`src/rtl/uart_rx_fifo.sv`:
```
// Receive buffer behind the UART receiver: first-word-fall-through byte FIFO.
// It also keeps sticky overrun and framing-error flags and drives a level-based irq.
module uart_rx_fifo #(
   parameter int DEPTH     = 8,
   parameter int IRQ_LEVEL = 1
) (
   input  logic                         clk,
   input  logic                         rst_n,
   input  logic                         i_rx_data_valid,
   input  logic [7:0]                   i_rx_data,
   input  logic                         i_rx_error,
   input  logic                         i_rd_en,
   input  logic                         i_flush,
   output logic [7:0]                   o_rdata,
   output logic                         o_rdata_err,
   output logic                         o_empty,
   output logic                         o_full,
   output logic [$clog2(DEPTH+1)-1:0]   o_level,
   output logic                         o_overrun,
   output logic                         o_frame_err,
   output logic                         o_irq
);

   localparam int AW = $clog2(DEPTH);
   localparam int LW = $clog2(DEPTH+1);
   localparam logic [LW-1:0] FULL_LVL = LW'(DEPTH);
   localparam logic [LW-1:0] IRQ_LVL  = LW'(IRQ_LEVEL);

   // Handshake: the receiver strobe has no back-pressure, so a byte that arrives
   // while full (with no pop in the same cycle) is dropped and flagged as overrun.
   // rd_en is a pop request that is honoured only when the FIFO is not empty.
   logic [8:0]    r_mem [DEPTH];
   logic [AW-1:0] r_wr_ptr;
   logic [AW-1:0] r_rd_ptr;
   logic [LW-1:0] r_level;
   logic          r_overrun;
   logic          r_frame_err;

   logic          w_empty;
   logic          w_full;
   logic          w_pop;
   logic          w_push;
   logic          w_drop;
   logic [8:0]    w_head;

   assign w_empty = (r_level == '0);
   assign w_full  = (r_level == FULL_LVL);
   assign w_pop   = i_rd_en & ~w_empty;
   assign w_push  = i_rx_data_valid & (~w_full | w_pop);
   assign w_drop  = i_rx_data_valid & w_full & ~w_pop;
   assign w_head  = r_mem[r_rd_ptr];

   // Storage is deliberately not reset; the empty mask hides stale entries.
   always_ff @(posedge clk) begin
      if (w_push && !i_flush) begin
         r_mem[r_wr_ptr] <= {i_rx_error, i_rx_data};
      end
   end

   always_ff @(posedge clk or negedge rst_n) begin
      if (!rst_n) begin
         r_wr_ptr    <= '0;
         r_rd_ptr    <= '0;
         r_level     <= '0;
         r_overrun   <= 1'b0;
         r_frame_err <= 1'b0;
      end else if (i_flush) begin
         r_wr_ptr    <= '0;
         r_rd_ptr    <= '0;
         r_level     <= '0;
         r_overrun   <= 1'b0;
         r_frame_err <= 1'b0;
      end else begin
         if (w_push) begin
            r_wr_ptr <= r_wr_ptr + AW'(1);
         end
         if (w_pop) begin
            r_rd_ptr <= r_rd_ptr + AW'(1);
         end
         if (w_push && !w_pop) begin
            r_level <= r_level + LW'(1);
         end else if (w_pop && !w_push) begin
            r_level <= r_level - LW'(1);
         end
         if (w_drop) begin
            r_overrun <= 1'b1;
         end
         if (w_push && i_rx_error) begin
            r_frame_err <= 1'b1;
         end
      end
   end

   assign o_rdata     = w_empty ? 8'h00 : w_head[7:0];
   assign o_rdata_err = w_empty ? 1'b0  : w_head[8];
   assign o_empty     = w_empty;
   assign o_full      = w_full;
   assign o_level     = r_level;
   assign o_overrun   = r_overrun;
   assign o_frame_err = r_frame_err;
   assign o_irq       = (r_level >= IRQ_LVL) | r_overrun | r_frame_err;

endmodule

```
`config.mk`:
```
export PLATFORM = asap7
export DESIGN_NAME = uart_rx_fifo
export DESIGN_NICKNAME = d
export VERILOG_FILES = /design/src/rtl/uart_rx_fifo.sv
export SDC_FILE = /design/constraint.sdc
export NUM_CORES = 1
export LEC_CHECK = 0
export ABC_CLOCK_PERIOD_IN_PS = 400
export BUFFER_PORTS_ARGS = -buffer_cell BUFx4_ASAP7_75t_R
export CAP_MARGIN = 20
export CORE_MARGIN = 1.5
export CORE_UTILIZATION = 45
export CORNER = BC
export DETAILED_ROUTE_END_ITERATION = 12
export GPL_TIMING_DRIVEN = 0
export SLEW_MARGIN = 20
export SYNTH_ARGS = -nofsm -noshare
export SYNTH_HDL_FRONTEND = slang
export SYNTH_SLANG_ARGS = --single-unit
```
`constraint.sdc`:
```
# times in ps, capacitances in fF
create_clock -name clk -period 400 [get_ports clk]
set_input_delay 20 -clock clk [delete_from_list [all_inputs] [get_ports clk]]
set_output_delay 20 -clock clk [all_outputs]
set_load 2 [all_outputs]
```
# == After elaboration in Yosys (flattened, before gate mapping) ==
# Memory sizes are Yosys's and may differ from the RTL's.
# Index checks and enable logic that the tools add are counted.
# totals
register_bits,12
mem_bits_rw,72
inputBits,14
wordCells,50
memories,1
# memory_table
memory,depth,width,rd,rd_ports_with_merged_regs,wr,line_no,source
r_mem,8,9,1,0,1,32,logic [8:0] r_mem [DEPTH];
# op_classes
n_addsub,4
magnitude_cmp,1
eq_ne,1
mux,15
bitwise,10
reduce_logical,13
# op_table
cell,count
two-way mux 3 bit,4
two-way mux 4 bit,3
two-way mux 8 bit,1
nonzero test 2 bit,4
two-way mux 1 bit,7
adder 3 x 1 -> 3 bit (second input constant),2
adder 4 x 1 -> 4 bit (second input constant),1
AND 1 bit,4
== test 4 bit (second input constant),1
greater-or-equal comparator 4 x 1 -> 1 bit (second input constant),1
logical AND 1 bit,4
zero test 4 bit,1
subtractor 4 x 1 -> 4 bit (second input constant),1
zero test 1 bit,3
inverter 1 bit,3
OR 1 bit,3
nonzero test 3 bit,1

# == Logic depth before layout (Yosys ltp) ==
# Gate-level depths: netlist of run 1.
# logic_depth
depth_word,10
depth_mapped,8

# == Worst setup path after synthesis of run 1 ==
# OpenSTA, ideal clock, no wires.
# synth_path
path_kind,register -> register
startpoint,"register r_level[2], in the netlist o_level[2]"
endpoint,memory r_mem[2][7]
setup_time_ps,15.0
t_arrival_ps,197.1
path_slack_ps,187.9
path_stages_with_launch,8
path_cell_list,DFFASRHQNx1 AND3x1 AO31x2 OR5x1 BUFx3 BUFx6f NAND2x1 OA21x2
# synth_via
elab_chain_len,8
word_cells_on_any_way,10
cone_classes,eq/ne: 1; mux: 2; bitwise: 5; reduce/logical: 2
# synth_lines
element,line_no,source
from (decl),35,logic [LW-1:0] r_level;
from (signal assigned),81,r_level <= r_level + LW'(1);
from (signal assigned),83,r_level <= r_level - LW'(1);
zero test 4 bit,46,assign w_empty = (r_level == '0);
inverter 1 bit,48,assign w_pop = i_rd_en & ~w_empty;
AND 1 bit,48,
OR 1 bit *,49,assign w_push = i_rx_data_valid & (~w_full | w_pop);
AND 1 bit *,49,
logical AND 1 bit *,55,if (w_push && !i_flush) begin
two-way mux 1 bit *,55,
two-way mux 1 bit (implied by the code) *,56,"r_mem[r_wr_ptr] <= {i_rx_error, i_rx_data};"
to (decl),32,
# Mark *: on every way between the ends. The rest lies on a longest branch, timed or not.

# == Final worst setup path of run 1 ==
# layout_path
startpoint,register r_rd_ptr[0]
endpoint,output o_rdata[1]
# layout_via
elab_chain_len,2
# layout_lines
element,line_no,source
from (decl),34,logic [AW-1:0] r_rd_ptr;
from (signal assigned),78,r_rd_ptr <= r_rd_ptr + AW'(1);
memory (8 x 9 bit),n/a,
two-way mux 8 bit,94,assign o_rdata = w_empty ? 8'h00 : w_head[7:0];
to (decl),14,"output logic [7:0] o_rdata,"
# No other way between the ends.

==> results of run 1 <==
==> power by group <==
| group | internal, W | total (W) | switching [W] |
|---|---|---|---|
| clock | 0.000121 | 0.000234 | 0.000113 |
| combinational | 0.000240 | 0.000419 | 0.000179 |
| sequential | 0.000409 | 0.000456 | 0.0000474 |
| total | 0.000770 | 0.00111 | 0.000339 |
==> logic make-up after synthesis <==
family / after synthesis / share of synthesized area
AOI/OAI and AO/OA: 151 / 0.251
and+or+nand+nor: 150 / 0.223
buffers and inverters: 88 / 0.0972
DFF: 84 / 0.419
xor gates and xnor gates: 3 / 0.00814
other: 1 / 0.000718
==> routing by layer <==
layer	track usage	up-vias	routed length, um
M6	0	0	0
M3	0.153	169	649
M1	-	1700	-
M5	0.0244	0	37
M2	0.182	2369	569
M7	0	-	0
M4	0.0135	38	69
==> worst paths after layout <==
kind,from,end,slack [ps],cells past startpoint
min in group asynchronous,rst_n,o_overrun,12,4
worst min-delay path,i_rx_data_valid,o_overrun,4,3
max in group asynchronous,rst_n,o_level[0],376,4
worst max-delay path,r_rd_ptr[0],o_rdata[1],113,7
worst max register to register,o_level[2],r_wr_ptr[2],172,6
worst min register to register,r_mem[7][0],r_mem[7][0],45,2
==> layout make-up <==
type                    instances  area, um2
inverters                      53       2.33
plain buffers                  35       3.59
tie cells                      12      0.525
multi-input cells             304       29.4
well taps                      84       2.45
flip-flops and latches         84       25.5
clock buffers                  14       1.90
fillers                       725       61.8
repair buffers                 42       3.91
clock inverters                 2      0.146
==> layout by cell type, fill, tap and decap left out, drive strengths merged <==
master / count
OA31: 1
DFFHQN: 72
AND4: 5
NAND3: 2
NAND2: 61
XNOR2: 3
OR2: 2
OAI22: 1
AO21: 69
AO32: 1
TIEHI: 12
AND3: 8
DFFASRHQN: 12
AO31: 1
BUF: 91
OA21: 39
AND2: 6
OR5: 3
INV: 55
NOR2: 48
OR3: 13
AOI21: 1
OA211: 37
AND5: 2
OAI21: 1
==> through the flow <==
stage          hold WS (ps)  power (W)  utilization  std cells  setup slack (ps)
6_report               4.18    0.00111        0.530        630               113
5_1_grt                1.27    0.00114        0.530        630               104
4_1_cts                2.42    0.00111        0.530        630               112
3_5_place_dp           29.5   0.000885        0.508        601               168
3_3_place_gp           29.5   0.000883        0.508        601               167
2_1_floorplan          3.10   0.000798            -        488               188
==> state kept, by name, summed over array words and instances (netlist names) <==
name         cells
r_mem           72
o_level          4
r_rd_ptr         3
r_wr_ptr         3
o_frame_err      1
o_overrun        1
==> worst max-delay path: cells and delay by family, from the launching register on <==
family / cells / cell delay [ps]
flip-flops: 1 / 43
AO/OA/AOI/OAI: 2 / 55
AND/OR/NAND/NOR: 2 / 31
buffers and inverters: 3 / 84
==> timing repair <==
item,4_1_cts,5_1_grt
gates resized for setup,0,0
setup buffers,0,0
hold buffers,13,0
setup endpoints to repair,0,0
hold endpoints to repair,84,0
==> impl_metrics.toml, run 1 <==
[status]
status = "completed"

[pwr]
p_leak_nw = 43.7
ir_worst_vdd_v = 0.00359
p_per_area_nw_per_um2 = 15900

[yosys]
netlist.area_leader.share = 0.345
netlist_area_um2 = 60.9
ys_top_cells_by_area = "DFFHQNx1 34%, AO21x1 9.6%, NAND2x1 8.8%, DFFASRHQNx1 7.5%, OA211x2 7.1%"
synth_cells = 477
ys.warnings.count = 1
avgSynthCellArea_um2 = 0.128
yosysTopAreaCell = "DFFHQNx1"
ys_types = 33
netlist_top_cells_count = "72 x DFFHQNx1, 67 x AO21x1, 61 x NAND2x1"
ys_seq_elements = 84
synth-main-ff-cell = "DFFHQNx1"
yosysSeqAreaShare = 0.419
synth-async-reset-ratio = 0.143
synth.most_common_cell = "DFFHQNx1"

[route]
wire_per_inst_um = 2.10
drt_iter0_markers = 121
ant_nets = 0
routed_wl_um = 1330
avgViaCountPerCell = 6.79
vias = 4276
drtPass1Iterations = 2
remaining_drc_errors = 0

[clocking]
clk_latency_ps = 48
numCtsBuffers = 9
cts_sinks = 84
cts_buffer_depth = 2
htreeDepth = 3
cts-root-buf = "BUFx4"
cts_tree = "done"
clk_pin_slew_ps = 19

[job]
drv_cap = 0

[grt]
grt-ovfl-total = 0
grt_max_degree = 14
grt_pass1_wl_um = 2010
grt_use_total = 0.0767
first_global_vias = 3850

[timing]
period_share = 0.717
fin_crit_ps = 287
slew_violations = 0
fin_worst_skew_ps = 2.89
hold_viol_final = 0
relSlewSlack = 0.797
rsz0062_at_grt = "no"
finalSetupViolCount = 0
tightest_slew_ps = 64.9
fmax_mhz = 3490
fin_tns_setup_ps = 0

[floorplan]
die-area_um2 = 214
start_util = 0.463
ios = 32
die_w_um = 14.6
die_h_um = 14.6
num_rows = 42
core_um2 = 132

[final_layout]
stdcell_area_um2 = 69.8
areaGrowthSynthToFinish_pct = 14.6
antenna_cells = 0
nets = 555
drive_above_1_share = 0.339

[setup_path]
required_ps = 380
path_cells = "BUFx2 -> BUFx2 -> NAND2x1 -> OA211x2 -> OR3x1 -> OA211x2 -> BUFx4"
slowest_stage = "DFFASRHQNx1"
worstSetupPathType = "reg -> out"
crit_path_start_kind = "flip-flop"
slowest_delay_ps = 43
critPathCaptureType = "output pin"
arrival_ps = 267
cp_max_fo = 10

[placement]
place_area_um2 = 66.8
gp_congestion = 0.512
hpwl_um = 915
port_buffers = 29

[hold_path]
hold_path_class = "in -> reg"
(Power assumes the default switching activity.)
==> run 2, diff against run 1 <==
- ABC_CLOCK_PERIOD_IN_PS: 400 -> 270
- clock period: 400 -> 270 ps (I/O delays scaled with it)
==> run 2 against run 1 <==
- utilization grew 0.48 points
- first-iteration DRC count decreased by 27%
- power rose by 49%
- routed wire length grew 1.7%
- critical endpoint unchanged
- highest routed layer unchanged
==> impl_metrics.toml, run 2 (synthesis gave the netlist of run 1 again) <==
[setup_path]
worstSetupPathType = "reg -> out"
critPathCaptureType = "output pin"
crit_path_start_kind = "flip-flop"
ff2ff_setup_slack_ps = 43
arrival_ps = 247
required_ps = 257
cp_max_fo = 10
path_cells = "BUFx4f -> BUFx4f -> NAND2x1 -> OA211x2 -> OR3x1 -> OA211x2 -> BUFx4"
slowest_delay_ps = 45
slowest_stage = "DFFASRHQNx1"

[grt]
grt_use_total = 0.0777
grt_pass1_wl_um = 2030
first_global_vias = 3893
grt_max_degree = 14
grt-ovfl-total = 0

[route]
vias = 4320
avgViaCountPerCell = 6.78
route.m3.wl_um = 658
remaining_drc_errors = 0
dr_wl_m4_um = 60
drtPass1Iterations = 4
drt_iter0_markers = 88
wire_per_inst_um = 2.12
wl_m2_um = 589
ant_nets = 0
routed_wl_um = 1350

[final_layout]
largest-register = "r_mem"
layout_common_cells = "72 x DFFHQNx1, 67 x AO21x1, 61 x NAND2x1"
fill_cells = 717
final_cells = 637
largest_register_ffs = 72
final_common_cell = "DFFHQNx1"
antenna_cells = 0
drive_above_1_share = 0.349
nets = 562
areaGrowthSynthToFinish_pct = 15.6

[placement]
gp_congestion = 0.512
place_inst = 601
hpwl_um = 915
detailedPlace.worstSlack_ps = 42.0
port_buffers = 29

[timing]
rsz0062_at_grt = "no"
setup_ws_ps = 9.05
tightest_slew_ps = 65.6
fin_tns_setup_ps = 0
fmax_mhz = 3830
finalSetupViolCount = 0
hold_viol_final = 0
slew_violations = 0
relSlewSlack = 0.795
holdWs_ps = 2.74
period_share = 0.966
fin_crit_ps = 261
fin_worst_skew_ps = 3.06

[floorplan]
ios = 32
start_util = 0.463
die_w_um = 14.6
num_rows = 42
core_um2 = 132
die-area_um2 = 214
die_h_um = 14.6

[job]
drv_cap = 0

[clocking]
cts_tree = "done"
cts-root-buf = "BUFx4"
clk_pin_slew_ps = 20
numCtsBuffers = 9
htreeDepth = 3
clk_latency_ps = 48
cts_buffer_depth = 2
cts_sinks = 84

[status]
status = "completed"

[pwr]
p_per_area_nw_per_um2 = 23400
p_leak_nw = 44.2
ir_worst_vdd_v = 0.00518

[hold_path]
hold_path_class = "in -> reg"
-- run 2: final timing paths --
check,startpoint,endpoint,depth (start not counted)
max in group asynchronous,rst_n,o_level[2],4
worst min-delay path,i_rx_data[7],r_mem[7][7],3
worst max-delay path,r_rd_ptr[0],o_rdata[1],7
worst max register to register,o_level[2],r_wr_ptr[2],6
min in group asynchronous,rst_n,o_overrun,4
worst min register to register,r_mem[7][0],r_mem[7][0],2
-- run 2: power by group --
group | internal, W | switching [W] | total (W)
logic | 0.000359 | 0.000266 | 0.000626
clock network | 0.000180 | 0.000168 | 0.000348
registers | 0.000606 | 0.0000705 | 0.000676
-- run 2: layout make-up --
cell class | instances | area (um2) | share of cell area
inverter | 53 | 2.35 | 0.0333
clock buffer | 14 | 1.90 | 0.0269
timing repair buffer | 49 | 4.42 | 0.0627
tap | 84 | 2.45 | 0.0348
buffer | 35 | 3.69 | 0.0524
clock inverter | 2 | 0.146 | 0.00207
multi-input combinational | 304 | 29.4 | 0.418
sequential | 84 | 25.5 | 0.363
tie | 12 | 0.525 | 0.00745
-- run 2: layer usage --
layer	global-route usage	share of wire	vias up
M4	0.0135	0.045	35
M5	0.0252	0.029	0
M1	-	-	1714
M6	0	0	0
M2	0.185	0.44	2418
M3	0.154	0.49	153
M7	0	0	-
-- run 2: through the flow --
step | power (W) | instance area [um2] | utilization
global route | 0.00170 | 70.4 | 0.535
CTS | 0.00165 | 70.3 | 0.534
floorplan | 0.00118 | 61.4 | -
detailed placement | 0.00131 | 66.8 | 0.508
global placement | 0.00131 | 66.8 | 0.508
finish | 0.00165 | 70.4 | 0.535
-- run 2: what timing repair did --
action / in CTS / in global routing
setup endpoints to repair: 9 / 9
hold buffers: 19 / 1
pin swaps: 0 / 0
endpoints found under the hold margin: 88 / 1
setup buffers: 0 / 0
resized for setup: 2 / 4
-- run 2: critical path: cells and delay by family, from the launching register on --
family / cells / cell delay [ps]
DFF: 1 / 45
AOI/OAI and AO/OA: 2 / 55
buffers and inverters: 3 / 65
and+or+nand+nor: 2 / 31
==> run 3, diff against run 2 <==
- ABC_AREA: default -> 1
- CAP_MARGIN: 20 -> default
- SLEW_MARGIN: 20 -> 5
==> run 3 against run 2 <==
- synthesized cell count is 16% higher
- via count rose by 14%
- sequential power grew 17%
- fmax up 1.5%
- power increased by 41%
- register-to-register slack lost 18 ps
- critical endpoint is now o_rdata[3]
- largest cell class unchanged
- largest power group is now combinational cells
==> impl_metrics.toml, run 3 <==
[clocking]
clk_pin_slew_ps = 21
numCtsBuffers = 9
cts_tree = "done"
cts_sinks = 84
cts-root-buf = "BUFx4"
htreeDepth = 3
clk_latency_ps = 48
cts_buffer_depth = 2

[yosys]
avgSynthCellArea_um2 = 0.133
synth_cells = 553
synth.most_common_cell = "INVx1"
netlist_area_um2 = 73.4
yosysSeqAreaShare = 0.348
synth-main-ff-cell = "DFFHQNx1"
ys_top_cells_by_area = "DFFHQNx1 29%, OAI21x1 8.1%, NOR3x1 8.1%, AOI21x1 6.8%, DFFASRHQNx1 6.2%"
netlist.area_leader.share = 0.286
ys_types = 30
synth-async-reset-ratio = 0.143
netlist_top_cells_count = "91 x INVx1, 72 x DFFHQNx1, 51 x OAI21x1"
yosysTopAreaCell = "DFFHQNx1"
ys_seq_elements = 84
ys.warnings.count = 1

[final_layout]
areaGrowthSynthToFinish_pct = 13.8
layout_common_cells = "89 x INVx1, 72 x DFFHQNx1, 51 x OAI21x1"
drive_above_1_share = 0.299
antenna_cells = 0
largest_register_ffs = 72
nets = 645
final-seq-area_um2 = 25.5
multi_input_area_um2 = 39.9
fill_cells = 880
largest-register = "r_mem"
final_common_cell = "INVx1"

[timing]
relSlewSlack = 0.754
finalSetupViolCount = 0
period_share = 0.952
fin_tns_setup_ps = 0
fmax_mhz = 3890
setup_ws_ps = 12.8
slew_violations = 0
rsz0062_at_grt = "no"
hold_viol_final = 0
tightest_slew_ps = 78.8
fin_worst_skew_ps = 2.43
fin_crit_ps = 257

[route]
wire_per_inst_um = 2.13
routed_wl_um = 1550
remaining_drc_errors = 0
ant_nets = 0
avgViaCountPerCell = 6.78
drtPass1Iterations = 4
vias = 4939
drt_iter0_markers = 100

[hold_path]
hold_end = "r_mem[4][1]"
min-delay-start = "i_rx_data[1]"
hold_path_class = "in -> reg"
hold_depth = 4

[setup_path]
path_cells = "INVx2 -> NOR2x2 -> BUFx3 -> AO21x1 -> AOI211x1 -> NOR2x1 -> BUFx4"
r2r-end = "r_mem[4][8]"
required_ps = 257
arrival_ps = 244
critPathCaptureType = "output pin"
cp_max_fo = 10
slowest_delay_ps = 55
ff2ff_setup_slack_ps = 25
reg2regPathDepth = 10
rr_startpoint = "o_level[2]"
slowest_stage = "DFFASRHQNx1"
worstSetupPathType = "reg -> out"
crit_path_start_kind = "flip-flop"

[job]
drv_cap = 0

[placement]
detailedPlace.worstSlack_ps = 29.1
hpwl_um = 1170
port_buffers = 22
gp_congestion = 0.532

[floorplan]
start_util = 0.464
ios = 32
die-area_um2 = 249
die_w_um = 15.8
die_h_um = 15.8
num_rows = 46
core_um2 = 158

[grt]
first_global_vias = 4450
use_m2 = 0.206
grt_pass1_wl_um = 2400
use_m3 = 0.140
grt_max_degree = 14
grt-ovfl-total = 0
grt_use_total = 0.0781
use_m4 = 0.0141
top_usage_layer = "M2"

[status]
status = "completed"

[pwr]
ir_worst_vdd_v = 0.00566
p_per_area_nw_per_um2 = 28000
power_w = 0.00233
p_leak_nw = 47.7
run 3: cell count changes after synthesis, sizes merged, moves of 6 or more:
| cell | previous run | this run |
|---|---|---|
| OA21 | 39 | 28 |
| AO21 | 69 | 30 |
| AO221 | 0 | 7 |
| AOI221 | 0 | 6 |
| OAI21 | 1 | 51 |
| OR3 | 13 | 0 |
| NAND2 | 61 | 47 |
| NOR3 | 0 | 37 |
| OA211 | 37 | 0 |
| AOI21 | 1 | 43 |
| NOR2 | 48 | 60 |
| INV | 53 | 98 |
run 3: what timing repair did:
action / CTS / global route
hold buffers: 28 / 0
setup endpoints to repair: 9 / 9
setup buffers: 0 / 6
endpoints found under the hold margin: 74 / 0
resized for setup: 3 / 1
run 3: layout make-up:
cell class / instances / area share
well taps: 92 / 0.0321
plain buffers: 34 / 0.0414
repair buffers: 56 / 0.0576
clock buffers: 14 / 0.0227
tie cells: 12 / 0.00629
inverters: 98 / 0.0543
multi-input cells: 336 / 0.478
clock inverters: 2 / 0.00175
flip-flops and latches: 84 / 0.306
run 3: how the worst max path moves through the flow:
| stage | slack [ps] | startpoint | to | depth (start not counted) |
|---|---|---|---|---|
| finish | 13 | r_rd_ptr[0] | o_rdata[3] | 7 |
| global route | 0.2 | r_rd_ptr[0] | o_rdata[3] | 7 |
| CTS | 0.2 | r_rd_ptr[0] | o_rdata[3] | 7 |
| detailed placement | 29 | o_level[2] | r_mem[4][8] | 9 |
| global placement | 30 | o_level[2] | r_mem[2][7] | 10 |
| floorplan | 50 | o_level[3] | r_mem[5][0] | 8 |
run 3: worst max-delay path, delay by kind of cell (launching register included):
kind	cells	cell delay, ps
AO/OA/AOI/OAI	2	34
buffers and inverters	3	71
flip-flops	1	55
AND/OR/NAND/NOR	2	31
run 3: logic make-up (layout without fill, tap and decap cells):
logic type | after synthesis | after routing | share of synthesized area
AO/OA/AOI/OAI | 169 | 169 | 0.264
XOR/XNOR | 6 | 6 | 0.0131
buffers and inverters | 132 | 204 | 0.108
flip-flops | 84 | 84 | 0.348
other | 1 | 12 | 0.000596
AND/OR/NAND/NOR | 161 | 161 | 0.266
run 3: power breakdown:
| group | internal (W) | switching [W] | total (W) |
|---|---|---|---|
| Sequential | 0.000713 | 0.0000748 | 0.000788 |
| Combinational | 0.000545 | 0.000650 | 0.00120 |
| Clock | 0.000180 | 0.000171 | 0.000351 |
run 3: metal layers:
layer / vias to the layer above / wire length, um
M2: 2782 / 725
M3: 202 / 696
M6: 0 / 0
M4: 31 / 93
M5: 0 / 37
M1: 1924 / -
M7: - / 0
run 3: stage by stage:
stage / hold WS [ps] / area [um2] / instances / utilization
floorplan: -3.40 / 73.8 / 564 / -
global placement: 22.1 / 78.8 / 678 / 0.498
detailed placement: 22.1 / 78.8 / 678 / 0.498
CTS: 0.499 / 82.9 / 722 / 0.524
global route: 0.593 / 83.5 / 728 / 0.527
finish: 2.42 / 83.5 / 728 / 0.527
